File: src/rtl/uart_pkg.sv
// Shared definitions for the UART transmitter and receiver: state encoding,
// parity selections and the default bit period.
package uart_pkg;

  localparam logic [2:0] ST_IDLE   = 3'd0;
  localparam logic [2:0] ST_START  = 3'd1;
  localparam logic [2:0] ST_DATA   = 3'd2;
  localparam logic [2:0] ST_PARITY = 3'd3;
  localparam logic [2:0] ST_STOP   = 3'd4;

  typedef enum logic [2:0] {
    S_IDLE   = ST_IDLE,
    S_START  = ST_START,
    S_DATA   = ST_DATA,
    S_PARITY = ST_PARITY,
    S_STOP   = ST_STOP
  } state_t;

  localparam int PAR_NONE = 0;
  localparam int PAR_EVEN = 1;
  localparam int PAR_ODD  = 2;

  localparam int DEF_CLKS_PER_BIT = 434;

  // Parity bit that goes on the line for a given byte and parity selection.
  function automatic logic parity_bit(input logic [7:0] data, input int mode);
    logic p;
    p = ^data;
    if (mode == PAR_ODD) begin
      return ~p;
    end else begin
      return p;
    end
  endfunction

endpackage

File: src/rtl/uart_baud_cnt.sv
// Bit-period counter: runs 0..CLKS_PER_BIT-1 and flags the last cycle of
// each serial bit. Shared by the transmitter and receiver.
module uart_baud_cnt #(
  parameter int CLKS_PER_BIT = 434
) (
  input  logic clk,
  input  logic rst,
  input  logic clr,
  output logic bit_end
);

  localparam int W = (CLKS_PER_BIT > 2) ? $clog2(CLKS_PER_BIT) : 1;
  localparam logic [W-1:0] LAST = W'(CLKS_PER_BIT - 1);

  logic [W-1:0] cnt;

  assign bit_end = (cnt == LAST);

  // Free-running bit-cycle count with synchronous clear and wrap at LAST.
  always_ff @(posedge clk) begin
    if (rst || clr) begin
      cnt <= '0;
    end else if (bit_end) begin
      cnt <= '0;
    end else begin
      cnt <= cnt + W'(1);
    end
  end

endmodule

File: src/rtl/uart_tx.sv
// UART transmitter: start bit, 8 data bits LSB first, optional parity and
// 1 or 2 stop bits. All outputs are registered.
module uart_tx
  import uart_pkg::*;
#(
  parameter int CLKS_PER_BIT = DEF_CLKS_PER_BIT,
  parameter int PARITY       = PAR_NONE,
  parameter int STOP_BITS    = 1
) (
  input  logic       clk,
  input  logic       rst,
  input  logic       txd_start,
  input  logic [7:0] tx_data,
  output logic       txd,
  output logic       txd_busy,
  output logic       txd_done
);

  localparam logic STOP_LAST = (STOP_BITS == 2) ? 1'b1 : 1'b0;

  state_t     state;
  logic [7:0] shreg;
  logic       par_bit;
  logic [2:0] bit_idx;
  logic       stop_cnt;
  logic       bit_end;
  logic       cnt_clr;

  // Holding the counter at zero while idle means it starts fresh on acceptance.
  assign cnt_clr = (state == S_IDLE);

  uart_baud_cnt #(
    .CLKS_PER_BIT(CLKS_PER_BIT)
  ) u_baud (
    .clk    (clk),
    .rst    (rst),
    .clr    (cnt_clr),
    .bit_end(bit_end)
  );

  // Frame sequencer with registered line, busy and done outputs.
  always_ff @(posedge clk) begin
    if (rst) begin
      state    <= S_IDLE;
      shreg    <= 8'h00;
      par_bit  <= 1'b0;
      bit_idx  <= 3'd0;
      stop_cnt <= 1'b0;
      txd      <= 1'b1;
      txd_busy <= 1'b0;
      txd_done <= 1'b0;
    end else begin
      txd_done <= 1'b0;
      case (state)
        S_IDLE: begin
          if (txd_start) begin
            shreg    <= tx_data;
            par_bit  <= parity_bit(tx_data, PARITY);
            bit_idx  <= 3'd0;
            stop_cnt <= 1'b0;
            txd      <= 1'b0;
            txd_busy <= 1'b1;
            state    <= S_START;
          end
        end
        S_START: begin
          if (bit_end) begin
            txd   <= shreg[0];
            state <= S_DATA;
          end
        end
        S_DATA: begin
          if (bit_end) begin
            if (bit_idx == 3'd7) begin
              if (PARITY != PAR_NONE) begin
                txd   <= par_bit;
                state <= S_PARITY;
              end else begin
                txd   <= 1'b1;
                state <= S_STOP;
              end
            end else begin
              // Drive the next bit straight from the pre-shift value.
              shreg   <= {1'b0, shreg[7:1]};
              bit_idx <= bit_idx + 3'd1;
              txd     <= shreg[1];
            end
          end
        end
        S_PARITY: begin
          if (bit_end) begin
            txd   <= 1'b1;
            state <= S_STOP;
          end
        end
        S_STOP: begin
          if (bit_end) begin
            if (stop_cnt == STOP_LAST) begin
              txd_busy <= 1'b0;
              txd_done <= 1'b1;
              state    <= S_IDLE;
            end else begin
              stop_cnt <= stop_cnt + 1'b1;
            end
          end
        end
        default: begin
          txd      <= 1'b1;
          txd_busy <= 1'b0;
          state    <= S_IDLE;
        end
      endcase
    end
  end

endmodule

File: config.mk
export PLATFORM = ihp-sg13g2
export DESIGN_NAME = uart_tx
export DESIGN_NICKNAME = d
export VERILOG_FILES = /design/src/rtl/uart_pkg.sv /design/src/rtl/uart_baud_cnt.sv /design/src/rtl/uart_tx.sv
export SDC_FILE = /design/constraint.sdc
export NUM_CORES = 1
export LEC_CHECK = 0
export ABC_AREA = 0
export BUFFER_PORTS_ARGS = -buffer_cell sg13g2_buf_2
export CAP_MARGIN = 20
export CORE_MARGIN = 24
export CORE_UTILIZATION = 40
export DETAILED_ROUTE_END_ITERATION = 8
export PLACE_DENSITY = 0.65
export SETUP_SLACK_MARGIN = 0.02
export SYNTH_ARGS = -nofsm -noshare
export SYNTH_HDL_FRONTEND = slang
export SYNTH_HIERARCHICAL = 1
export SYNTH_SLANG_ARGS = --single-unit
File: constraint.sdc
create_clock -name clk -period 1.4 [get_ports clk]
set_clock_uncertainty 0.05 [all_clocks]
set_input_delay 0.14 -clock clk [delete_from_list [all_inputs] [get_ports clk]]
set_output_delay 0.14 -clock clk [all_outputs]
set_load 0.03 [all_outputs]
==> impl_summary.log, run 1 <==
INFO  metric outcome = completed
INFO  metric grt_util_all_layers = 3.93%
INFO  metric first_pass_grt_wire_length = approximately 7300 µm
INFO  metric unrepaired_setup_endpoints_after_global_routing = yes
INFO  metric tap_cells = 0
INFO  metric path_buf_inv = 1
INFO  metric yosys.area_share.simple = between 20% and 30%
INFO  metric overflow = 0
INFO  metric holdBufCountCts = 0
INFO  metric area_growth_syn_to_layout = 15.5%
INFO  metric insertion_delay = about 0.20 ns
INFO  metric setup-tns-final = 0 ns
INFO  metric dp.final_hpwl = approximately 3500 µm
INFO  metric ys.warnings.count = 4
INFO  metric worst-slew-pin-transition = approximately 0.35 ns
INFO  metric post-route-min-period = between 1 and 1.5 ns
INFO  metric io_buffers = 13
INFO  metric cap_viol_max_count = 0
INFO  metric number_of_antenna_violations_at_the_first_check_in_global_routing = 0
INFO  metric viasPerCell = 5.96
INFO  metric yosys.area_share.xor_xnor = under 10%
INFO  metric share_clk_of_total_power = roughly a fifth
INFO  metric worst_path_dominant_cell_family = simple AND/OR/NAND/NOR gates
INFO  metric syn-instance-count = 156
INFO  metric setup-violations-final = 0
INFO  metric power.static_leakage = 0.196 µW
INFO  metric worst-endpoint-arrival = 1.29 ns
INFO  metric die-width = between 100 and 150 µm
INFO  metric synth_flop_cell = sg13g2_dfrbpq_1
INFO  metric timing.max_slew.rel_slack = between 80 and 90%
INFO  metric period_utilization_post_route = between 90% and 100%
INFO  metric p_switching = around 220 µW
INFO  metric timing.final.hold_violations = 0
INFO  metric rrSetupSlack = 0.13 ns
INFO  metric route.metal3.wl = ~2000 µm
INFO  metric synthMuxAreaShare = less than 1%
INFO  metric synth_top_cells_by_area = sg13g2_dfrbpq_1, sg13g2_a221oi_1, sg13g2_a21oi_1
INFO  metric yosysTopAreaCellShare = 49.0%
INFO  metric cp_max_fo = 8
INFO  metric route.final.wire_length = 4500 µm
INFO  metric number_of_max_fanout_violations_in_the_final_report = 0
INFO  metric drtAntennaViolNets = 0
INFO  metric worst_setup_path_end_kind = flop
INFO  metric wire_per_inst = 21.5 µm
INFO  metric cts_inserted_buffers = 5
INFO  metric fin_util = between 40% and 50%
INFO  metric power.density_cell_area = 474 nW/µm²
INFO  metric synth.largest_area_cell = sg13g2_dfrbpq_1
INFO  metric post_synthesis_compound_gate_area_fraction = roughly 15%
INFO  metric initial_cell_density_of_the_core = 42.7%
INFO  metric post_synth_instance_area = 2600 µm²
INFO  metric worst-endpoint-required = between 1 and 1.5 ns
INFO  metric drive_gt1_share = 12.0%
INFO  metric cts.path.max_buffers = 2
INFO  metric drtPass1Iterations = 4
INFO  metric wl_metal2 = approximately 2500 µm
INFO  metric top_level_ports = 14
INFO  metric gp_routability_congestion = ~0.46
INFO  metric cp_cell_sequence = nand2_1, nor4_2, and2_1, buf_2, and2_1, a22oi_1, nor3_1, a21oi_1
INFO  metric timing.critical_path.mode_cell = sg13g2_and2_1
INFO  metric synthesis.area_per_instance = between 15 and 20 µm²
INFO  metric sum_of_metal4_wire_segment_lengths_after_detailed_routing = between 80 and 90 µm
INFO  metric ir_worst_vdd = about 2.5 mV
INFO  metric synth_comb_area_leader = simple AND/OR/NAND/NOR gates
INFO  metric area_of_the_die = between 15000 and 20000 µm²
INFO  metric tritoncts_clock_tree = done
INFO  metric path_clk_slew = roughly 0.050 ns
INFO  metric slowest_delay = between 0.2 and 0.25 ns
INFO  metric timing_max_transition_violations_final = 0
INFO  metric cts_htree_levels = 2
INFO  metric cts_root_buf = sg13g2_buf_4
INFO  metric path_class = reg2reg
INFO  metric p_int = 1200 µW
INFO  metric min_path_type = in2reg
INFO  metric crit_path_start_kind = flop
INFO  metric power_switching_share = 15.7%
INFO  metric floorplan.core_area = about 6100 µm²
INFO  metric drc_viols = 0
INFO  metric worst_path_max_delay_cell = sg13g2_dfrbpq_1
INFO  metric grt_start_max_net_pins = 9
INFO  metric finalNetCount = 220
INFO  metric power_frac_seq = between 70% and 80%
INFO  metric dr.first_iter.drc_count = 52
INFO  metric synth.lib_cells_used.distinct = 31
INFO  metric antennaDiodeCount = 0
INFO  metric die_height = around 130 µm
INFO  metric cts_sink_cnt = 26
INFO  metric ys_seq_elements = 26
INFO  metric power.share.combinational = 6.2%
INFO  metric fraction_of_the_yosys_area_taken_by_sequential_cells = between 40% and 50%
INFO  metric vias = around 1200
INFO  metric core.rowCount = 20
INFO  metric achievable_frequency = slightly below 800 MHz
INFO  metric grt_pass1_vias = between 1000 and 1500
## cell type report
cell class	count	area [µm²]
fill	392	3090
sequential	26	1270
multi-input combinational	112	1160
timing repair buffer	32	269
tie	26	189
clock buffer	5	72.6
inverter	6	32.7
clock inverter	2	10.9
## state kept, by name (all words and copies together) (netlist names)
name        cells
bit_idx         3
shreg           8
state           3
txd             1
txd_busy        1
txd_done        1
u_baud/cnt      9
## timing repair
action                     4_1_cts  5_1_grt
setup endpoints to repair        0        5
setup buffers                    0        1
gates resized for setup          0        1
## synth_stat cells, types with 2 or more instances
cell type and count:
sg13g2_nand3_1 8, sg13g2_xnor2_1 3, sg13g2_buf_2 2, sg13g2_a22oi_1 2, sg13g2_nand2_1 8, sg13g2_or3_1 5, sg13g2_nand4_1 4, sg13g2_or2_1 3
sg13g2_nor2_1 12, sg13g2_nand2b_1 4, sg13g2_buf_4 2, sg13g2_a21oi_1 16, sg13g2_nor3_1 6, sg13g2_buf_8 2, sg13g2_o21ai_1 7, sg13g2_buf_1 4
sg13g2_dfrbpq_1 26, sg13g2_and2_1 4, sg13g2_inv_1 6, sg13g2_tiehi 2, sg13g2_nor4_1 4, sg13g2_a221oi_1 11, sg13g2_and3_1 7
## per-layer routing
| metal | global-route usage, % | part of all wire [%] |
|---|---|---|
| Metal2 | 10.2 | 55 |
| Metal3 | 6.02 | 44 |
| Metal4 | 0 | 1.8 |
| Metal5 | 0 | 0 |
## layout by cell type (no fill, tap or decap), types with 5 or more instances in the layout
cell / netlist / layout
sg13g2_a21oi_1: 16 / 16
sg13g2_a221oi_1: 11 / 11
sg13g2_and3_1: 7 / 7
sg13g2_buf_1: 4 / 15
sg13g2_buf_2: 2 / 16
sg13g2_buf_4: 2 / 6
sg13g2_dfrbpq_1: 26 / 26
sg13g2_inv_1: 6 / 8
sg13g2_nand2_1: 8 / 8
sg13g2_nand3_1: 8 / 8
sg13g2_nor2_1: 12 / 12
sg13g2_nor3_1: 6 / 6
sg13g2_o21ai_1: 7 / 7
sg13g2_or3_1: 5 / 5
sg13g2_tiehi: 2 / 26
## power groups by stage
stage          registers, µW  clock network [µW]  logic (µW)
2_1_floorplan           1060                   0        53.1
3_3_place_gp            1060                   0        84.2
3_5_place_dp            1060                   0        87.2
4_1_cts                 1040                 304        87.7
5_1_grt                 1040                 333        99.4
6_report                1040                 293        88.2
## cell families (layout without fill, tap and decap cells)
group / after synthesis / after routing
and+or+nand+nor: 70 / 70
DFF: 26 / 26
xor gates and xnor gates: 4 / 4
muxes: 1 / 1
other: 2 / 26
AOI/OAI and AO/OA: 37 / 37
buffers and inverters: 16 / 45
## stage by stage
stage               power [µW]  cell area [µm²]  cells  setup WS [ns]  hold WS [ns]
finish                    1420             3000    209          0.133        0.0521
global route              1480             3000    209         0.0197        0.0383
CTS                       1430             2990    208         0.0720        0.0466
detailed placement        1140             2910    201         0.0847         0.250
global placement          1140             2910    201          0.104         0.248
floorplan                 1110             2780    180         0.0641         0.196
## path summary, 6_finish.rpt
check                            from               endpoint  cells after the start
max          u_baud/cnt[7]$_SDFF_PP0_       txd$_SDFFE_PP1P_                      8
min reg2reg     shreg[7]$_SDFFE_PP0P_  shreg[7]$_SDFFE_PP0P_                      2
min                               rst  state[2]$_SDFFE_PP0P_                      2
max reg2reg  u_baud/cnt[7]$_SDFF_PP0_       txd$_SDFFE_PP1P_                      8
Power figures use the tool's default switching activity.
==> run 2, diff against run 1 <==
--- a/config.mk
+++ b/config.mk
@@ -6,12 +6,13 @@
 export NUM_CORES = 1
 export LEC_CHECK = 0
 export ABC_AREA = 0
-export BUFFER_PORTS_ARGS = -buffer_cell sg13g2_buf_2
 export CAP_MARGIN = 20
 export CORE_MARGIN = 24
 export CORE_UTILIZATION = 40
 export DETAILED_ROUTE_END_ITERATION = 8
-export PLACE_DENSITY = 0.65
+export DONT_BUFFER_PORTS = 1
+export PLACE_DENSITY = 0.63
+export REMOVE_ABC_BUFFERS = 1
 export SETUP_SLACK_MARGIN = 0.02
 export SYNTH_ARGS = -nofsm -noshare
 export SYNTH_HDL_FRONTEND = slang
==> run 2 against run 1 <==
Cell area down 2.3%. Routed wire length up 5.1%. Non-clock buffer count down 11. Largest cell class unchanged. Core utilization down 1.1 points. Global-route usage up 0.19 points. Cell count down 5.3%. Fmax down 2.7%. Sequential share of layout area up 1.3 points. Clock power about the same. Combinational power down 17%. Worst setup slack worse by 0.036 ns.
==> impl_summary.log, run 2 (synthesized netlist as in run 1, its figures left out) <==
INFO  metric route.final.wire_length = between 4000 and 5000 µm
INFO  metric timing.final.hold_violations = 0
INFO  metric cap_viol_max_count = 0
INFO  metric viasPerCell = 6.17
INFO  metric period_utilization_post_route = just over 90%
INFO  metric power.density_cell_area = roughly 480 nW/µm²
INFO  metric cts_root_buf = sg13g2_buf_4
INFO  metric start_point_of_the_worst_min_delay_path = txd_start
INFO  metric finalNetCount = 209
INFO  metric core.rowCount = 20
INFO  metric dr.first_iter.drc_count = 62
INFO  metric layout_common_cells = sg13g2_tiehi, sg13g2_dfrbpq_1, sg13g2_buf_1
INFO  metric achievable_frequency = 768 MHz
INFO  metric gp_routability_congestion = roughly 0.49
INFO  metric antennaDiodeCount = 0
INFO  metric drtAntennaViolNets = 0
INFO  metric cts_sink_cnt = 26
INFO  metric path_clk_slew = approximately 0.05 ns
INFO  metric ir_worst_vdd = slightly above 5 mV
INFO  metric endpoint = shreg[2]$_SDFFE_PP0P_
INFO  metric area_growth_syn_to_layout = 12.8%
INFO  metric largest_register_ff_count = 9
INFO  metric finalNonFillerCells = about 200
INFO  metric io_buffers = 0
INFO  metric number_of_antenna_violations_at_the_first_check_in_global_routing = 0
INFO  metric die-width = between 100 and 150 µm
INFO  metric vias = 1221
INFO  metric timing_max_transition_violations_final = 0
INFO  metric drtPass1Iterations = 4
INFO  metric worst-endpoint-required = roughly 1.4 ns
INFO  metric worst-endpoint-arrival = around 1.3 ns
INFO  metric number_of_max_fanout_violations_in_the_final_report = 0
INFO  metric timing.max_slew.rel_slack = between 80% and 90%
INFO  metric grt_util_all_layers = under 10%
INFO  metric min_path_type = in2reg
INFO  metric rr_endpoint = shreg[2]$_SDFFE_PP0P_
INFO  metric post-route-min-period = roughly 1.3 ns
INFO  metric top_level_ports = 14
INFO  metric finish.instance_area = about 3000 µm²
INFO  metric worst_setup_path_end_kind = flop
INFO  metric drive_gt1_share = under 10%
INFO  metric place_area = 2740 µm²
INFO  metric cts_htree_levels = 2
INFO  metric worst-r2r-cell-count = 7
INFO  metric crit_path_start_kind = flop
INFO  metric die_height = around 130 µm
INFO  metric insertion_delay = 0.19 ns
INFO  metric unrepaired_setup_endpoints_after_global_routing = no
INFO  metric area_of_the_die = approximately 17000 µm²
INFO  metric tritoncts_clock_tree = done
INFO  metric path_class = reg2reg
INFO  metric cts.path.max_buffers = 2
INFO  metric wire_per_inst = 23.9 µm
INFO  metric first_pass_grt_wire_length = roughly 7500 µm
INFO  metric grt_pass1_vias = 1230
INFO  metric dp.final_hpwl = 3450 µm
INFO  metric regMostFlops = u_baud/cnt
INFO  metric pre_cts_ws = 0.0222 ns
INFO  metric outcome = completed
INFO  metric tap_cells = 0
INFO  metric power.static_leakage = 0.204 µW
INFO  metric cts_inserted_buffers = 5
INFO  metric grt_start_max_net_pins = 15
INFO  metric r2r_start = u_baud/cnt[6]$_SDFF_PP0_
INFO  metric rrSetupSlack = roughly 0.1 ns
INFO  metric worstSetupStartpoint = u_baud/cnt[6]$_SDFF_PP0_
INFO  metric layout.cells.most_common = sg13g2_tiehi
INFO  metric drc_viols = 0
INFO  metric setup-violations-final = 0
INFO  metric worst_slack = just under 0.1 ns
INFO  metric cp_max_fo = 8
INFO  metric largest_registers = u_baud/cnt x9, shreg x8
INFO  metric overflow = 0
INFO  metric fin_util = around 48%
INFO  metric initial_cell_density_of_the_core = roughly 43%
INFO  metric placed_cells = 182
INFO  metric holdWs = 0.0165 ns
INFO  metric floorplan.core_area = a little over 6000 µm²
INFO  metric worst-slew-pin-transition = approximately 0.34 ns
[run 2: layout make-up]
type                    instances  area, µm²
fillers                       369       3160
flip-flops and latches         26       1280
multi-input cells             112       1160
tie cells                      26        189
repair buffers                 21        185
clock buffers                   5       72.6
inverters                       6       32.7
clock inverters                 2       10.9
[run 2: what timing repair did]
action / 4_1_cts / 5_1_grt
gates resized for setup: 2 / 9
pin swaps: 0 / 4
setup buffers: 0 / 5
hold buffers: 2 / 0
endpoints found under the setup margin: 3 / 11
endpoints found under the hold margin: 14 / 0
[run 2: worst min-delay path by stage]
| stage | end | slack [ns] | cells past startpoint |
|---|---|---|---|
| floorplan | bit_idx[0]$_SDFFE_PP0P_ | 0.14 | 1 |
| global placement | bit_idx[0]$_SDFFE_PP0P_ | 0.15 | 1 |
| detailed placement | bit_idx[1]$_SDFFE_PP0P_ | 0.15 | 1 |
| CTS | state[0]$_SDFFE_PP0P_ | 0.006 | 2 |
| global route | state[0]$_SDFFE_PP0P_ | 0.0008 | 2 |
| finish | state[0]$_SDFFE_PP0P_ | 0.02 | 2 |
[run 2: per-layer routing]
metal	global-route usage, %	vias up	routed length, µm
Metal4	0	0	119
Metal3	6.89	30	2230
Metal2	9.94	545	2390
Metal5	0	-	0
Metal1	-	646	-
[run 2: power breakdown]
group	switching [µW]	total [µW]	internal, µW
registers	17.3	1050	1030
logic	47.6	73.2	25.6
clock network	158	294	136
[run 2: per-stage QoR]
stage               power (µW)  setup TNS [ns]
floorplan                 1110           -1.13
global placement          1120               0
detailed placement        1130               0
CTS                       1430               0
global route              1470               0
finish                    1420               0
[run 2: critical path, cell delays in order (launching register included)]
cell,delay [ns]
sg13g2_dfrbpq_2,0.20
sg13g2_or2_1,0.13
sg13g2_nor4_2,0.17
sg13g2_and2_2,0.15
sg13g2_nand4_1,0.14
sg13g2_buf_4,0.14
sg13g2_buf_1,0.07
sg13g2_a221oi_1,0.12
==> run 3, diff against run 2 <==
--- a/config.mk
+++ b/config.mk
@@ -7,10 +7,11 @@
 export LEC_CHECK = 0
 export ABC_AREA = 0
 export CAP_MARGIN = 20
-export CORE_MARGIN = 24
+export CORE_MARGIN = 17
 export CORE_UTILIZATION = 40
 export DETAILED_ROUTE_END_ITERATION = 8
 export DONT_BUFFER_PORTS = 1
+export GPL_ROUTABILITY_DRIVEN = 0
 export PLACE_DENSITY = 0.63
 export REMOVE_ABC_BUFFERS = 1
 export SETUP_SLACK_MARGIN = 0.02
==> run 3 against run 2 <==
Count of clock-buffer cells in the layout unchanged. Sequential share of layout area decreased by 0.35 points. Fmax rose by 1.1%. Register-to-register slack barely moved. Global-route usage up 0.77 points. Non-clock buffer count grew 2. Flip-flop and latch count unchanged. Worst setup slack improved by 0.014 ns. Combinational power is 1% higher. Total power grew 0.42%. Routed wire length is 7.3% lower. Critical path type unchanged. Largest cell class unchanged.
==> impl_summary.log, run 3 (synthesized netlist as in run 1, its figures left out) <==
INFO  metric path_class = reg2reg
INFO  metric worst_path_dominant_cell_family = simple AND/OR/NAND/NOR gates
INFO  metric outcome = completed
INFO  metric regMostFlops = u_baud/cnt
INFO  metric number_of_antenna_violations_at_the_first_check_in_global_routing = 0
INFO  metric cp_max_fo = 6
INFO  metric drtPass1Iterations = 4
INFO  metric route.metal3.wl = 2050 µm
INFO  metric wl_metal2 = approximately 2200 µm
INFO  metric insertion_delay = 0.19 ns
INFO  metric dp.final_hpwl = between 3000 and 4000 µm
INFO  metric tritoncts_clock_tree = done
INFO  metric cts_htree_levels = 2
INFO  metric post-layout-total-power = between 1000 and 1500 µW
INFO  metric io_buffers = 0
INFO  metric viasPerCell = between 6 and 7
INFO  metric slowest_delay = approximately 0.20 ns
INFO  metric post-route-min-period = ~1.3 ns
INFO  metric power.static_leakage = slightly above 0.2 µW
INFO  metric placed_cells = 183
INFO  metric layout.cells.most_common = sg13g2_tiehi
INFO  metric worst-endpoint-required = about 1.4 ns
INFO  metric worst-endpoint-arrival = between 1 and 1.5 ns
INFO  metric setup-violations-final = 0
INFO  metric finalNonFillerCells = 200
INFO  metric dr.first_iter.drc_count = between 80 and 90
INFO  metric cts_sink_cnt = 26
INFO  metric drtAntennaViolNets = 0
INFO  metric die-width = approximately 110 µm
INFO  metric drc_viols = 0
INFO  metric timing.max_slew.rel_slack = approximately 87%
INFO  metric largest_register_ff_count = 9
INFO  metric initial_cell_density_of_the_core = between 40% and 50%
INFO  metric overflow = 0
INFO  metric path_clk_slew = ~0.05 ns
INFO  metric die_height = 115 µm
INFO  metric cts_inserted_buffers = 5
INFO  metric layout_common_cells = sg13g2_tiehi, sg13g2_dfrbpq_1, sg13g2_buf_1
INFO  metric tap_cells = 0
INFO  metric finalNetCount = approximately 210
INFO  metric cts.path.max_buffers = 2
INFO  metric floorplan.core_area = around 6100 µm²
INFO  metric grt_pass1_vias = around 1200
INFO  metric area_of_the_die = approximately 13000 µm²
INFO  metric path_buf_inv = 2
INFO  metric worst_path_max_delay_cell = sg13g2_dfrbpq_2
INFO  metric achievable_frequency = ~780 MHz
INFO  metric wire_per_inst = 21.9 µm
INFO  metric period_utilization_post_route = ~90%
INFO  metric power.density_cell_area = about 480 nW/µm²
INFO  metric drive_gt1_share = 6.50%
INFO  metric min_path_type = in2reg
INFO  metric timing_max_transition_violations_final = 0
INFO  metric crit_path_start_kind = flop
INFO  metric worst-slew-pin-transition = ~0.32 ns
INFO  metric grt_util_all_layers = under 10%
INFO  metric cp_cell_sequence = or2_1, nor4_2, and2_1, nand4_1, buf_2, buf_1, a221oi_1
INFO  metric timing.final.hold_violations = 0
INFO  metric area_growth_syn_to_layout = 13.2%
INFO  metric core.rowCount = 20
INFO  metric ir_worst_vdd = 3.38 mV
INFO  metric first_pass_grt_wire_length = roughly 7000 µm
INFO  metric largest_registers = u_baud/cnt x9, shreg x8
INFO  metric sum_of_metal4_wire_segment_lengths_after_detailed_routing = 87 µm
INFO  metric vias = 1213
INFO  metric cap_viol_max_count = 0
INFO  metric cts_root_buf = sg13g2_buf_4
INFO  metric number_of_max_fanout_violations_in_the_final_report = 0
INFO  metric antennaDiodeCount = 0
INFO  metric route.final.wire_length = between 4000 and 5000 µm
INFO  metric top_level_ports = 14
INFO  metric grt_start_max_net_pins = 15
INFO  metric worst_setup_path_end_kind = flop
INFO  metric unrepaired_setup_endpoints_after_global_routing = yes
==> run 3: cell types whose count changed in the layout (fill, tap and decap cells not counted), sizes merged <==
| cell | before | now |
|---|---|---|
| dlygate4sd3 | 2 | 3 |
| buf | 24 | 25 |
==> run 3: what timing repair did <==
item | 4_1_cts | 5_1_grt
endpoints found under the setup margin | 0 | 12
gates resized for setup | 0 | 6
setup buffers | 0 | 5
hold buffers | 2 | 1
hold endpoints to repair | 14 | 1
==> run 3: final cells by class <==
type	instances	area [µm²]
Timing Repair Buffer	23	203
Inverter	6	32.7
Multi-Input combinational cell	112	1160
Sequential cell	26	1280
Fill cell	361	3110
Tie cell	26	189
Clock buffer	5	72.6
Clock inverter	2	10.9
==> run 3: path summary, 6_finish.rpt <==
| check | from | cells past startpoint | to | slack, ns |
|---|---|---|---|---|
| setup / recovery | u_baud/cnt[6]$_SDFF_PP0_ | 7 | shreg[6]$_SDFFE_PP0P_ | 0.11 |
| hold / removal | rst | 2 | state[0]$_SDFFE_PP0P_ | 0.03 |
| setup reg to reg | u_baud/cnt[6]$_SDFF_PP0_ | 7 | shreg[6]$_SDFFE_PP0P_ | 0.11 |
| hold reg to reg | shreg[7]$_SDFFE_PP0P_ | 2 | shreg[7]$_SDFFE_PP0P_ | 0.27 |
==> run 3: metal layers <==
metal   up-vias  track usage (%)  part of all wire (%)
Metal1      644                -                     -
Metal2      539             11.3                    51
Metal3       28             8.55                    47
Metal4        2                0                   2.0
Metal5        -                0                 0.046
==> run 3: where the power goes <==
group          switching (µW)  internal [µW]  total [µW]
combinational            46.6           27.2        73.9
sequential               16.5           1030        1050
clock                     164            137         301
==> run 3: per-stage QoR <==
| stage | utilization, % | cell area, µm² | hold WS, ns | setup TNS, ns | worst slack, ns |
|---|---|---|---|---|---|
| finish | 48.6 | 2950 | 0.0267 | 0 | 0.111 |
| global route | 48.6 | 2950 | 0.0102 | 0 | 0.0153 |
| CTS | 47.2 | 2860 | 0.00534 | 0 | 0.0490 |
| global placement | 45.3 | 2750 | 0.153 | 0 | 0.121 |
| detailed placement | 45.3 | 2750 | 0.151 | 0 | 0.0704 |
| floorplan | - | 2650 | 0.143 | -1.13 | -0.132 |
